===== src/rtl/regfile_pkg.sv =====
// Shared types and constants for the register-file port arbiter.
// Holds the arbiter FSM encoding and the register-file geometry.
package regfile_pkg;

    localparam int REG_ADDR_W = 5;
    localparam int REG_DATA_W = 32;
    localparam logic [REG_ADDR_W-1:0] REG_ZERO = 5'd0;

    typedef enum logic [1:0] {
        IDLE   = 2'd0,
        DBG_WR = 2'd1,
        DBG_RD = 2'd2,
        DONE   = 2'd3
    } arb_state_t;

endpackage


===== src/rtl/regfile_port_arbiter_if.sv =====
// Debug-host request/response channel into the register-file port arbiter.
// The host drives the request fields; the arbiter answers with ack and read data.
interface regfile_port_arbiter_if #(
    parameter int ADDR_W = regfile_pkg::REG_ADDR_W,
    parameter int DATA_W = regfile_pkg::REG_DATA_W
);
    logic              dbg_req;
    logic              dbg_we;
    logic [ADDR_W-1:0] dbg_addr;
    logic [DATA_W-1:0] dbg_wdata;
    logic              dbg_ack;
    logic [DATA_W-1:0] dbg_rdata;

    modport master (
        output dbg_req, dbg_we, dbg_addr, dbg_wdata,
        input  dbg_ack, dbg_rdata
    );

    modport slave (
        input  dbg_req, dbg_we, dbg_addr, dbg_wdata,
        output dbg_ack, dbg_rdata
    );
endinterface


===== src/rtl/regfile_port_arbiter.sv =====
// Shares the register file's write port and read port 1 between the core and a
// debug host; the core has priority, and a starvation counter forces a debug grant.
module regfile_port_arbiter
    import regfile_pkg::*;
#(
    parameter int ADDR_W     = REG_ADDR_W,
    parameter int DATA_W     = REG_DATA_W,
    parameter int STARVE_MAX = 15
) (
    input  logic                   clk,
    input  logic                   rst,
    input  logic                   core_we,
    input  logic                   core_ren,
    input  logic [ADDR_W-1:0]      core_a1,
    input  logic [ADDR_W-1:0]      core_a3,
    input  logic [DATA_W-1:0]      core_wd,
    output logic                   core_stall,
    regfile_port_arbiter_if.slave  dbg,
    output logic [ADDR_W-1:0]      rf_a1,
    input  logic [DATA_W-1:0]      rf_rd1,
    output logic [ADDR_W-1:0]      rf_a3,
    output logic [DATA_W-1:0]      rf_wd,
    output logic                   rf_we
);

    localparam int CNT_W = $clog2(STARVE_MAX + 1);
    localparam logic [CNT_W-1:0] CNT_MAX = CNT_W'(STARVE_MAX);

    arb_state_t        state, state_nxt;
    logic [CNT_W-1:0]  wait_cnt, wait_nxt;
    logic [DATA_W-1:0] rdata_q;
    logic              ack_c;

    function automatic logic [CNT_W-1:0] sat_inc(input logic [CNT_W-1:0] v);
        return (v == CNT_MAX) ? v : v + CNT_W'(1);
    endfunction

    always_ff @(posedge clk or posedge rst) begin
        if (rst) begin
            state    <= IDLE;
            wait_cnt <= '0;
            rdata_q  <= '0;
        end else begin
            state    <= state_nxt;
            wait_cnt <= wait_nxt;
            if (state == DBG_RD)
                rdata_q <= rf_rd1;
        end
    end

    // Grant when the core leaves both ports free, or when the host has waited too long.
    always_comb begin
        state_nxt = state;
        wait_nxt  = wait_cnt;
        case (state)
            IDLE: begin
                if (dbg.dbg_req) begin
                    if ((!core_we && !core_ren) || (wait_cnt == CNT_MAX)) begin
                        wait_nxt  = '0;
                        state_nxt = dbg.dbg_we ? DBG_WR : DBG_RD;
                    end else begin
                        wait_nxt = sat_inc(wait_cnt);
                    end
                end else begin
                    wait_nxt = '0;
                end
            end
            DBG_WR, DBG_RD: state_nxt = DONE;
            DONE:           state_nxt = IDLE;
            default:        state_nxt = IDLE;
        endcase
    end

    always_comb begin
        rf_a1      = core_a1;
        rf_a3      = core_a3;
        rf_wd      = core_wd;
        rf_we      = core_we;
        core_stall = 1'b0;
        ack_c      = 1'b0;
        case (state)
            DBG_WR: begin
                rf_a3      = dbg.dbg_addr;
                rf_wd      = dbg.dbg_wdata;
                rf_we      = (dbg.dbg_addr != ADDR_W'(REG_ZERO));
                core_stall = 1'b1;
            end
            DBG_RD: begin
                rf_a1      = dbg.dbg_addr;
                rf_we      = 1'b0;
                core_stall = 1'b1;
            end
            DONE:    ack_c = 1'b1;
            default: ;
        endcase
        // A reset landing before the falling edge must drop an in-flight write.
        if (rst)
            rf_we = 1'b0;
    end

    assign dbg.dbg_ack   = ack_c;
    assign dbg.dbg_rdata = rdata_q;

    a_req_held: assert property (@(posedge clk) disable iff (rst)
        (state == DBG_WR || state == DBG_RD) |-> dbg.dbg_req)
        else $error("dbg_req dropped before dbg_ack");

endmodule


===== src/flat_wrapper.sv =====
// flat-port wrapper written by rule: the top's interface ports become plain ports
module regfile_port_arbiter_flat import regfile_pkg::*;
#(
    parameter int ADDR_W     = REG_ADDR_W,
    parameter int DATA_W     = REG_DATA_W,
    parameter int STARVE_MAX = 15
)
  (clk, rst, core_we, core_ren, core_a1, core_a3, core_wd, core_stall, rf_a1, rf_rd1, rf_a3, rf_wd, rf_we, dbg_dbg_req, dbg_dbg_we, dbg_dbg_addr, dbg_dbg_wdata, dbg_dbg_ack, dbg_dbg_rdata);
  regfile_port_arbiter_if #(.ADDR_W(ADDR_W), .DATA_W(DATA_W)) dbg_i ();
  input  logic clk;
  input  logic rst;
  input  logic core_we;
  input  logic core_ren;
  input  logic [ADDR_W-1:0] core_a1;
  input  logic [ADDR_W-1:0] core_a3;
  input  logic [DATA_W-1:0] core_wd;
  output logic core_stall;
  output logic [ADDR_W-1:0] rf_a1;
  input  logic [DATA_W-1:0] rf_rd1;
  output logic [ADDR_W-1:0] rf_a3;
  output logic [DATA_W-1:0] rf_wd;
  output logic rf_we;
  input wire logic [$bits(dbg_i.dbg_req)-1:0] dbg_dbg_req;
  input wire logic [$bits(dbg_i.dbg_we)-1:0] dbg_dbg_we;
  input wire logic [$bits(dbg_i.dbg_addr)-1:0] dbg_dbg_addr;
  input wire logic [$bits(dbg_i.dbg_wdata)-1:0] dbg_dbg_wdata;
  output wire logic [$bits(dbg_i.dbg_ack)-1:0] dbg_dbg_ack;
  output wire logic [$bits(dbg_i.dbg_rdata)-1:0] dbg_dbg_rdata;
  assign dbg_i.dbg_req = dbg_dbg_req;
  assign dbg_i.dbg_we = dbg_dbg_we;
  assign dbg_i.dbg_addr = dbg_dbg_addr;
  assign dbg_i.dbg_wdata = dbg_dbg_wdata;
  assign dbg_dbg_ack = dbg_i.dbg_ack;
  assign dbg_dbg_rdata = dbg_i.dbg_rdata;
  regfile_port_arbiter #(.ADDR_W(ADDR_W), .DATA_W(DATA_W), .STARVE_MAX(STARVE_MAX)) u_core (.clk(clk), .rst(rst), .core_we(core_we), .core_ren(core_ren), .core_a1(core_a1), .core_a3(core_a3), .core_wd(core_wd), .core_stall(core_stall), .dbg(dbg_i), .rf_a1(rf_a1), .rf_rd1(rf_rd1), .rf_a3(rf_a3), .rf_wd(rf_wd), .rf_we(rf_we));
endmodule

===== config.mk =====
export PLATFORM = ihp-sg13g2
export DESIGN_NAME = regfile_port_arbiter_flat
export DESIGN_NICKNAME = d
export VERILOG_FILES = /design/src/rtl/regfile_pkg.sv /design/src/rtl/regfile_port_arbiter_if.sv /design/src/rtl/regfile_port_arbiter.sv /design/src/flat_wrapper.sv
export SDC_FILE = /design/constraint.sdc
export NUM_CORES = 1
export LEC_CHECK = 0
export BUFFER_PORTS_ARGS = -buffer_cell sg13g2_buf_4
export CORE_ASPECT_RATIO = 0.6
export CORE_UTILIZATION = 26
export DETAILED_ROUTE_END_ITERATION = 16
export MAX_ROUTING_LAYER = Metal4
export PLACE_DENSITY = 0.66
export SLEW_MARGIN = 25
export SYNTH_ARGS = -nofsm -noshare
export SYNTH_HDL_FRONTEND = slang
export SYNTH_SLANG_ARGS = --single-unit

===== constraint.sdc =====
create_clock -name clk -period 1.05 [get_ports clk]
set_input_delay 0.1575 -clock clk [delete_from_list [all_inputs] [get_ports clk]]
set_output_delay 0.1575 -clock clk [all_outputs]
set_load 0.02 [all_outputs]

==> out/results.ini, run 1 <==
[run_status]
violations = negative setup slack
status = finished, violations left

[clocking]
cts_tree = done
cts.clk_slew.worst_paths_ps = 30
clk_path_buf_depth = 2
cts_buffers = 9
cts_root_buf = buf_8
clock_sinks = 38
cts_max_level = 3
clk_latency_ps = 170

[global_route]
grt_use_metal2_pct = 17.58
grtUsagemetal4_pct = 0
grt_max_degree = 9
grt_antenna_before_repair = 0
grt_pass1_vias = 2375
grt_overflow_total = 0
grtUsagemetal3_pct = 11.16
grtUsageTotal_pct = 9.742
top_usage_layer = Metal2
grt_pass1_wl_um = 18610

[sta]
slew_headroom_pct = 87.31
tightest_slew_ps = 318.1
fin_crit_sh_pct = 103.8
fin_worst_skew_ps = 2.289
rsz0062_at_grt = yes
setup_viol = 39
drv_fanout = 0
maxSlewViolCount = 0
min_period_ps = 1090
fin_tns_setup_ps = -731.0
fin_ws_ps = -40.37
hold_viol = 0
fmaxAchievable_mhz = 917.1

[critical_path]
cp-end-kind = output port
critical_path_arrival_ps = 930
crit_chain = inv_2 > nand2_2 > buf_8 > buf_16 > mux2_1 > buf_8
cp_max_fo = 8
cp_num_buf_inv = 4
slowest_delay_ps = 200
startpoint_type = flop
crit_type = reg2out
crit_family = buffers and inverters
cp_slowest_cell = dfrbpq_2
crit_top_cell = buf_8
crit_required_ps = 890

[floorplanning]
rows = 24
core_area_um2 = 14150
die_y_um = 128.8
tap_cells = 0
dieArea_um2 = 24660
dieWidth_um = 191.4
start_util_pct = 26.96
num_io_pins = 194

[yosys]
ys_seq_elements = 38
netlist_area_um2 = 3816
ys_types = 24
synth_nets = 279
postSynthAreaPerCell_um2 = 23.55
synthCells = 162
yosysWarnings = 1
ys_seq_area_share_pct = 48.79

[final_layout]
nets = 511
layout-drive-gt1-share_pct = 59.39
fill_cells = 767
area_growth_pct = 93.53
ff_latch_area_um2 = 1865
fin_area_um2 = 7385
utilization_pct = 52.18
diodes = 0
multi_input_area_um2 = 1731

[pwr]
p_leak_nw = 510.3
ir_drop_v = 0.007560
powerDensity_nw_per_um2 = 1267

[detailed_routing]
vias_per_cell = 5.206
ant_nets = 0
dr.pass1.iters = 4
via_count = 2051
drt_iter0_drc = 65
drc = 0
wirelength_um = 13440
wl_per_cell_um = 34.11

[placement]
dp_hpwl_um = 11600
place_area_um2 = 6677
port_buffers = 193
gp_congestion = 0.6105

[worst_hold_path]
hp-class = in2reg

[run]
drv_cap = 0

cell type report:
type	instances	area share, %
clock buffers	9	2.875
clock inverters	2	0.1474
inverters	4	0.3440
multi-input cells	111	23.44
flip-flops and latches	38	25.26
repair buffers	230	47.94
routing by layer:
| metal | wire [um] | up-vias |
|---|---|---|
| Metal5 | 0 | - |
| Metal3 | 5395 | 6 |
| Metal1 | - | 1081 |
| Metal4 | 70 | 0 |
| Metal2 | 7976 | 964 |
kinds of logic after synthesis:
group	after synthesis	synth area share, %
AOI/OAI and AO/OA	12	3.138
muxes	74	35.19
and+or+nand+nor	25	6.229
DFF	38	48.79
buffers and inverters	13	6.657
timing repair:
| action | CTS | global route |
|---|---|---|
| pin swaps | 1 | 1 |
| hold buffers | 0 | 0 |
| gates resized for setup | 32 | 22 |
| setup buffers | 11 | 4 |
| setup endpoints to repair | 39 | 53 |
synth_stat cells:
library cell	instances	share of area, %
a21o_1	3	1.0
a21oi_1	3	0.71
and2_1	2	0.48
and3_1	1	0.33
buf_16	2	2.4
buf_2	1	0.24
buf_4	1	0.38
buf_8	5	3.1
dfrbpq_1	38	49
inv_1	4	0.57
mux2_1	74	35
nand2_1	5	0.95
nand2_2	1	0.29
nand2b_1	1	0.24
nand2b_2	1	0.38
nand3_1	2	0.48
nand3b_1	1	0.33
nor2_1	2	0.38
nor2b_1	2	0.48
nor3_1	2	0.48
nor4_1	3	0.86
o21ai_1	6	1.4
or2_1	1	0.24
or3_1	1	0.33
report_power, final:
group	internal, mW	switching [mW]
Sequential	2.95	0.288
Combinational	3.15	1.94
Clock	0.634	0.386
state kept, by name, summed over array words and instances (netlist names):
name,cells
u_core.wait_cnt,4
u_core.dbg.dbg_rdata,32
u_core.state,2
stage by stage:
stage	cells	power (mW)	hold WS, ps	worst slack [ps]
2_1_floorplan	162	5.747	265.8	80.51
3_3_place_gp	370	7.679	312.0	60.26
3_5_place_dp	370	7.711	312.1	47.22
4_1_cts	392	9.215	166.2	-53.36
5_1_grt	394	9.789	163.5	-111.0
6_report	394	9.356	178.0	-40.37
worst paths after layout:
check                                         start                  endpoint  slack, ps  cells after the start
min reg2reg                u_core.dbg.dbg_rdata[13]  u_core.dbg.dbg_rdata[13]        320                      1
max                                 u_core.state[1]                 rf_wd[19]        -40                      6
min in group asynchronous                       rst        u_core.wait_cnt[0]        250                      2
max in group asynchronous                       rst  u_core.dbg.dbg_rdata[17]        410                      4
min                                      dbg_dbg_we           u_core.state[0]        180                      3
max reg2reg                         u_core.state[1]  u_core.dbg.dbg_rdata[10]         70                      7
worst reg2reg max path: cells and delay by family (launching register included):
family	cells	stage delay (ps)
buffers and inverters	5	430
and+or+nand+nor	1	100
DFF	1	200
muxes	1	130
cell usage in the layout (no fill, tap or decap):
cell / count
nand2b_1: 1
or3_1: 1
dfrbpq_1: 36
buf_8: 47
and3_1: 1
mux2_1: 72
nor3_2: 1
nand3_1: 2
mux2_2: 2
inv_1: 4
buf_1: 18
nor2b_1: 2
inv_2: 2
nor2_1: 2
nor3_1: 1
nand2b_2: 1
nor4_2: 1
nor4_1: 2
a21o_1: 3
nand2_1: 3
nand3b_1: 1
a21oi_1: 3
buf_16: 1
buf_2: 8
and2_1: 2
or2_2: 1
nand2_2: 3
o21ai_1: 6
buf_4: 165
dfrbpq_2: 2
Note: power is estimated with default switching activity, not from simulation.
==> inputs of run 2 (changes only) <==
Settings changed: PLACE_DENSITY 0.66 to default.
==> run 2 against run 1 <==
The run now ends clean. Fmax increased by 4.2%. Power decreased by 2.1%. Utilization down 1.1 points. Final area is 2.2% lower. Clock skew shrank 0.90 ps. Cell count decreased by 1.8%. First-iteration DRC count shrank 3.1%. Sequential power about the same. Largest cell class unchanged. Highest routed layer unchanged.
==> out/results.ini, run 2 (synthesis gave the netlist of run 1 again) <==
[floorplanning]
num_io_pins = 194  ; unchanged
tap_cells = 0  ; unchanged
rows = 24  ; unchanged
dieArea_um2 = 24660  ; unchanged
die_y_um = 128.8  ; unchanged
start_util_pct = 26.96  ; unchanged
core_area_um2 = 14150  ; unchanged
dieWidth_um = 191.4  ; unchanged

[pwr]
ir_drop_v = 0.01737  ; +130%
p_leak_nw = 516.5  ; +1.2%
power_mw = 9.164  ; -2.1%
powerDensity_nw_per_um2 = 1268  ; +0.11%

[sta]
rsz0062_at_grt = yes
tightest_slew_ps = 288.5  ; -29.63 ps
fin_worst_skew_ps = 1.393  ; -0.8956 ps
fin_tns_setup_ps = 0  ; +731.0 ps
min_period_ps = 1047  ; -43.62 ps
hold_viol = 0  ; unchanged
slew_headroom_pct = 88.49  ; +1.2 points
fmaxAchievable_mhz = 955.3  ; +4.2%
drv_fanout = 0  ; unchanged
fin_ws_ps = 3.240  ; +43.62 ps
setup_viol = 0  ; -100%
whs_ps = 174.1  ; -3.939 ps
fin_crit_sh_pct = 99.69  ; -4.2 points
maxSlewViolCount = 0  ; unchanged

[global_route]
grt_max_degree = 9  ; unchanged
grt_antenna_before_repair = 0  ; unchanged
grt_overflow_total = 0  ; unchanged
grt_pass1_vias = 2308  ; -2.8%
grt_pass1_wl_um = 18090  ; -2.8%
grtUsageTotal_pct = 9.652  ; -0.090 points

[critical_path]
cp_max_fo = 7  ; -1
cp-end-kind = output port
crit_required_ps = 890  ; about the same
reg2reg_to = u_core.dbg.dbg_rdata[27]
startpoint_type = flop
crit_start = u_core.state[1]
worstSetupEndpoint = rf_wd[21]
critical_path_arrival_ps = 890  ; -40 ps
crit_type = reg2out
r2r_cells = 6  ; -1
r2r_start = u_core.state[1]
rrSetupSlack_ps = 100  ; +30 ps

[final_layout]
diodes = 0  ; unchanged
layout_commonest_cell = buf_4
nets = 504  ; -1.4%
layout.cells.non_filler = 387  ; -1.8%
largest_register_ffs = 32  ; unchanged
layout_common_cells = buf_4, mux2_1, dfrbpq_1
area_growth_pct = 89.35
layout-drive-gt1-share_pct = 59.43  ; about the same

[worst_hold_path]
hp-start = dbg_dbg_we
hp-class = in2reg

[detailed_routing]
ant_nets = 0  ; unchanged
wl_per_cell_um = 34.39  ; +0.82%
drt_iter0_drc = 63  ; -3.1%
route.metal4.wl_um = 13  ; -81%
dr.pass1.iters = 4  ; unchanged
wirelength_um = 13310  ; -0.97%
via_count = 1975  ; -3.7%
drc = 0  ; unchanged
dr_wl_metal3_um = 5487  ; +1.7%
vias_per_cell = 5.103  ; -2.0%
metal2_length_um = 7809  ; -2.1%

[clocking]
cts_hold_buffers = 0  ; unchanged
cts_max_level = 3  ; unchanged
cts.clk_slew.worst_paths_ps = 30  ; about the same
cts_tree = done
cts_root_buf = buf_8
cts_buffers = 9  ; unchanged
clk_path_buf_depth = 2  ; unchanged
clk_latency_ps = 170  ; about the same
clock_sinks = 38  ; unchanged

[run]
drv_cap = 0  ; unchanged

[placement]
pre_cts_slack_ps = 69.08  ; +21.85 ps
numPlacedInstances = 370  ; unchanged
gp_congestion = 0.6120  ; +0.25%
dp_hpwl_um = 11830  ; +2.0%
port_buffers = 193  ; unchanged

[run_status]
status = complete, no violations

-- run 2: changes by cell type in the layout (fill, tap and decap cells not counted) --
cell | before | now
buf_8 | 47 | 32
nand2_2 | 3 | 2
dfrbpq_1 | 36 | 37
buf_4 | 165 | 180
nand2_1 | 3 | 4
buf_2 | 8 | 7
mux2_1 | 72 | 74
buf_1 | 18 | 11
dfrbpq_2 | 2 | 1
buf_16 | 1 | 2
mux2_2 | 2 | 0
-- run 2: repair_timing --
action / 4_1_cts / 5_1_grt
pin swaps: 0 / 3
resized for setup: 26 / 15
endpoints found under the setup margin: 42 / 44
setup buffers: 5 / 1
-- run 2: final cells by class --
type,count,area (um2)
clock buffer,9,212.3
inverter,4,25.40
clock inverter,2,10.89
timing repair buffer,223,3389
fill,780,6927
sequential,38,1863
multi-input combinational,111,1724
-- run 2: metrics by stage --
stage / utilization [%] / cell area, um2
finish: 51.05 / 7225
global route: 51.05 / 7225
CTS: 50.06 / 7085
detailed placement: 46.83 / 6628
global placement: 46.83 / 6628
floorplan: - / 3818
-- run 2: worst min path at each step --
stage	end	slack (ps)	cells after the start
2_1_floorplan	u_core.state[0]	270	2
3_3_place_gp	u_core.dbg.dbg_rdata[0]	310	1
3_5_place_dp	u_core.dbg.dbg_rdata[10]	310	1
4_1_cts	u_core.dbg.dbg_rdata[20]	160	2
5_1_grt	u_core.dbg.dbg_rdata[20]	160	2
6_report	u_core.state[0]	170	3
-- run 2: where the power goes --
group,total (mW),switching [mW],internal [mW]
clock network,1.01,0.380,0.634
logic,4.92,1.91,3.01
registers,3.23,0.282,2.95
-- run 2: routing by layer --
metal | part of all wire [%] | global-route usage [%]
Metal2 | 59 | 17.26
Metal3 | 41 | 11.18
Metal4 | 0.098 | 0
Metal5 | 0 | -
-- run 2: critical path: stages, from the launching register on --
cell      delay, ps
dfrbpq_2        190
inv_2            40
nand2_2          60
buf_2           100
buf_8            90
mux2_1          130
buf_4           110
==> inputs of run 3 (changes only) <==
Settings changed: GPL_TIMING_DRIVEN from default to 0.
==> run 3 against run 2 <==
The flow now finishes with violations (negative setup slack). Fmax decreased by 9.9%. First-iteration DRC count grew 17%. Clock skew is 1.7 ps higher. Register-to-register slack lost 70 ps. Largest cell class unchanged. Highest routed layer unchanged.
==> out/results.ini, run 3 (synthesis gave the netlist of run 1 again) <==
[sta]
maxSlewViolCount = 0  ; unchanged
rsz0062_at_grt = yes
hold_viol = 0  ; unchanged
min_period_ps = 1162  ; +115.0 ps
fin_tns_setup_ps = -3074  ; -3074 ps
tightest_slew_ps = 380.0  ; +91.55 ps
whs_ps = 175.0  ; +0.9050 ps
drv_fanout = 0  ; unchanged
fmaxAchievable_mhz = 860.7  ; -9.9%
fin_crit_sh_pct = 110.6  ; +11 points
setup_viol = 40  ; +40
slew_headroom_pct = 84.84  ; -3.7 points
fin_ws_ps = -111.8  ; -115.0 ps
fin_worst_skew_ps = 3.074  ; +1.681 ps

[pwr]
combinationalPowerShare_pct = 57.7  ; +4.0 points
powerDensity_nw_per_um2 = 1297  ; +2.2%
p_leak_nw = 498.1  ; -3.6%
sw_frac_of_total_pct = 27.82  ; -0.29 points
p_int_mw = 7.227  ; +9.7%
ir_drop_v = 0.01006  ; -42%
p_clk_share_pct = 10.1  ; -1.0 points
power_switching_mw = 2.785  ; +8.1%
p_seq_share_pct = 32.3  ; -2.9 points

[detailed_routing]
drc = 0  ; unchanged
ant_nets = 0  ; unchanged
wirelength_um = 14220  ; +6.8%
via_count = 2058  ; +4.2%
wl_per_cell_um = 36.09  ; +4.9%
drt_iter0_drc = 74  ; +17%
dr.pass1.iters = 4  ; unchanged
vias_per_cell = 5.223  ; +2.4%

[placement]
gp_congestion = 0.6096  ; -0.39%
port_buffers = 193  ; unchanged
dp_hpwl_um = 11970  ; +1.2%
numPlacedInstances = 369  ; -0.27%

[floorplanning]
start_util_pct = 26.96  ; unchanged
num_io_pins = 194  ; unchanged
dieArea_um2 = 24660  ; unchanged
rows = 24  ; unchanged
core_area_um2 = 14150  ; unchanged
tap_cells = 0  ; unchanged
dieWidth_um = 191.4  ; unchanged
die_y_um = 128.8  ; unchanged

[clocking]
cts_max_level = 3  ; unchanged
clock_sinks = 38  ; unchanged
cts_hold_buffers = 0  ; unchanged
cts.clk_slew.worst_paths_ps = 30  ; about the same
cts_root_buf = buf_8
clk_path_buf_depth = 2  ; unchanged
cts_tree = done
clk_latency_ps = 170  ; about the same
cts_buffers = 9  ; unchanged

[worst_hold_path]
hp-class = in2reg

[global_route]
grt_max_degree = 9  ; unchanged
grtUsageTotal_pct = 10.27  ; +0.62 points
grt_antenna_before_repair = 0  ; unchanged
grt_pass1_wl_um = 19200  ; +6.1%
grt_pass1_vias = 2359  ; +2.2%
grt_overflow_total = 0  ; unchanged

[critical_path]
cp_max_fo = 6  ; -1
startpoint_type = flop
crit_required_ps = 890  ; about the same
crit_type = reg2out
cp-end-kind = output port
critical_path_arrival_ps = 1000  ; +110 ps

[run_status]
status = finished, violations left
violations = negative setup slack

[final_layout]
layout.cells.non_filler = 394  ; +1.8%
layout_common_cells = buf_4, mux2_1, buf_8
area_growth_pct = 102.3
layout_commonest_cell = buf_4
nets = 511  ; +1.4%
diodes = 0  ; unchanged
layout-drive-gt1-share_pct = 60.66  ; +1.2 points
largest_register_ffs = 32  ; unchanged

[run]
drv_cap = 0  ; unchanged

run 3: critical path, stage by stage (launching register included):
cell and delay [ps]:
dfrbpq_2 190, inv_2 30, nand2_2 90, buf_16 110, buf_16 70, buf_1 90, mux2_1 150, buf_4 100
run 3: cell type report:
class	instances	area [um2]
Fill cell	751	6432
Timing Repair Buffer	223	3609
Sequential cell	38	1865
Multi-Input combinational cell	111	1745
Buffer	7	252.2
Clock buffer	9	212.3
Inverter	4	25.40
Clock inverter	2	10.89
run 3: metal layers:
metal   routed length, um  global-route usage (%)  up-vias
Metal1                  -                       -     1084
Metal5                  0                       -        -
Metal3               5513                   11.01       16
Metal2               8648                   19.56      958
Metal4                 56                       0        0
run 3: repair_timing:
| action | CTS | global route |
|---|---|---|
| resized for setup | 73 | 9 |
| pin swaps | 2 | 2 |
| endpoints found under the hold margin | 0 | 0 |
| setup buffers | 14 | 3 |
| setup endpoints to repair | 70 | 59 |
run 3: final timing paths:
kind | start | end | slack [ps] | depth (start not counted)
min reg2reg | u_core.dbg.dbg_rdata[8] | u_core.dbg.dbg_rdata[8] | 320 | 1
max in group asynchronous | rst | u_core.dbg.dbg_rdata[18] | 160 | 5
max | u_core.state[1] | rf_wd[6] | -110 | 7
min in group asynchronous | rst | u_core.dbg.dbg_rdata[31] | 360 | 3
min | dbg_dbg_we | u_core.state[0] | 180 | 3
max reg2reg | u_core.state[0] | u_core.wait_cnt[3] | 30 | 6
run 3: power by group through the flow:
stage | Combinational, mW | Sequential, mW | Clock, mW
final | 5.77 | 3.23 | 1.01
after global routing | 6.05 | 3.29 | 1.10
after CTS | 5.68 | 3.24 | 1.04
after detailed placement | 4.60 | 3.26 | 0
after global placement | 4.48 | 3.24 | 0
after floorplan | 2.22 | 3.53 | 0
run 3: per-stage QoR:
step / worst slack (ps) / area (um2) / util, % / power (mW)
2_1_floorplan: 80.51 / 3818 / - / 5.747
3_3_place_gp: -133.4 / 6619 / 46.77 / 7.713
3_5_place_dp: -553.7 / 6721 / 47.49 / 7.857
4_1_cts: -139.8 / 7639 / 53.97 / 9.959
5_1_grt: -169.7 / 7720 / 54.55 / 10.45
6_report: -111.8 / 7720 / 54.55 / 10.01
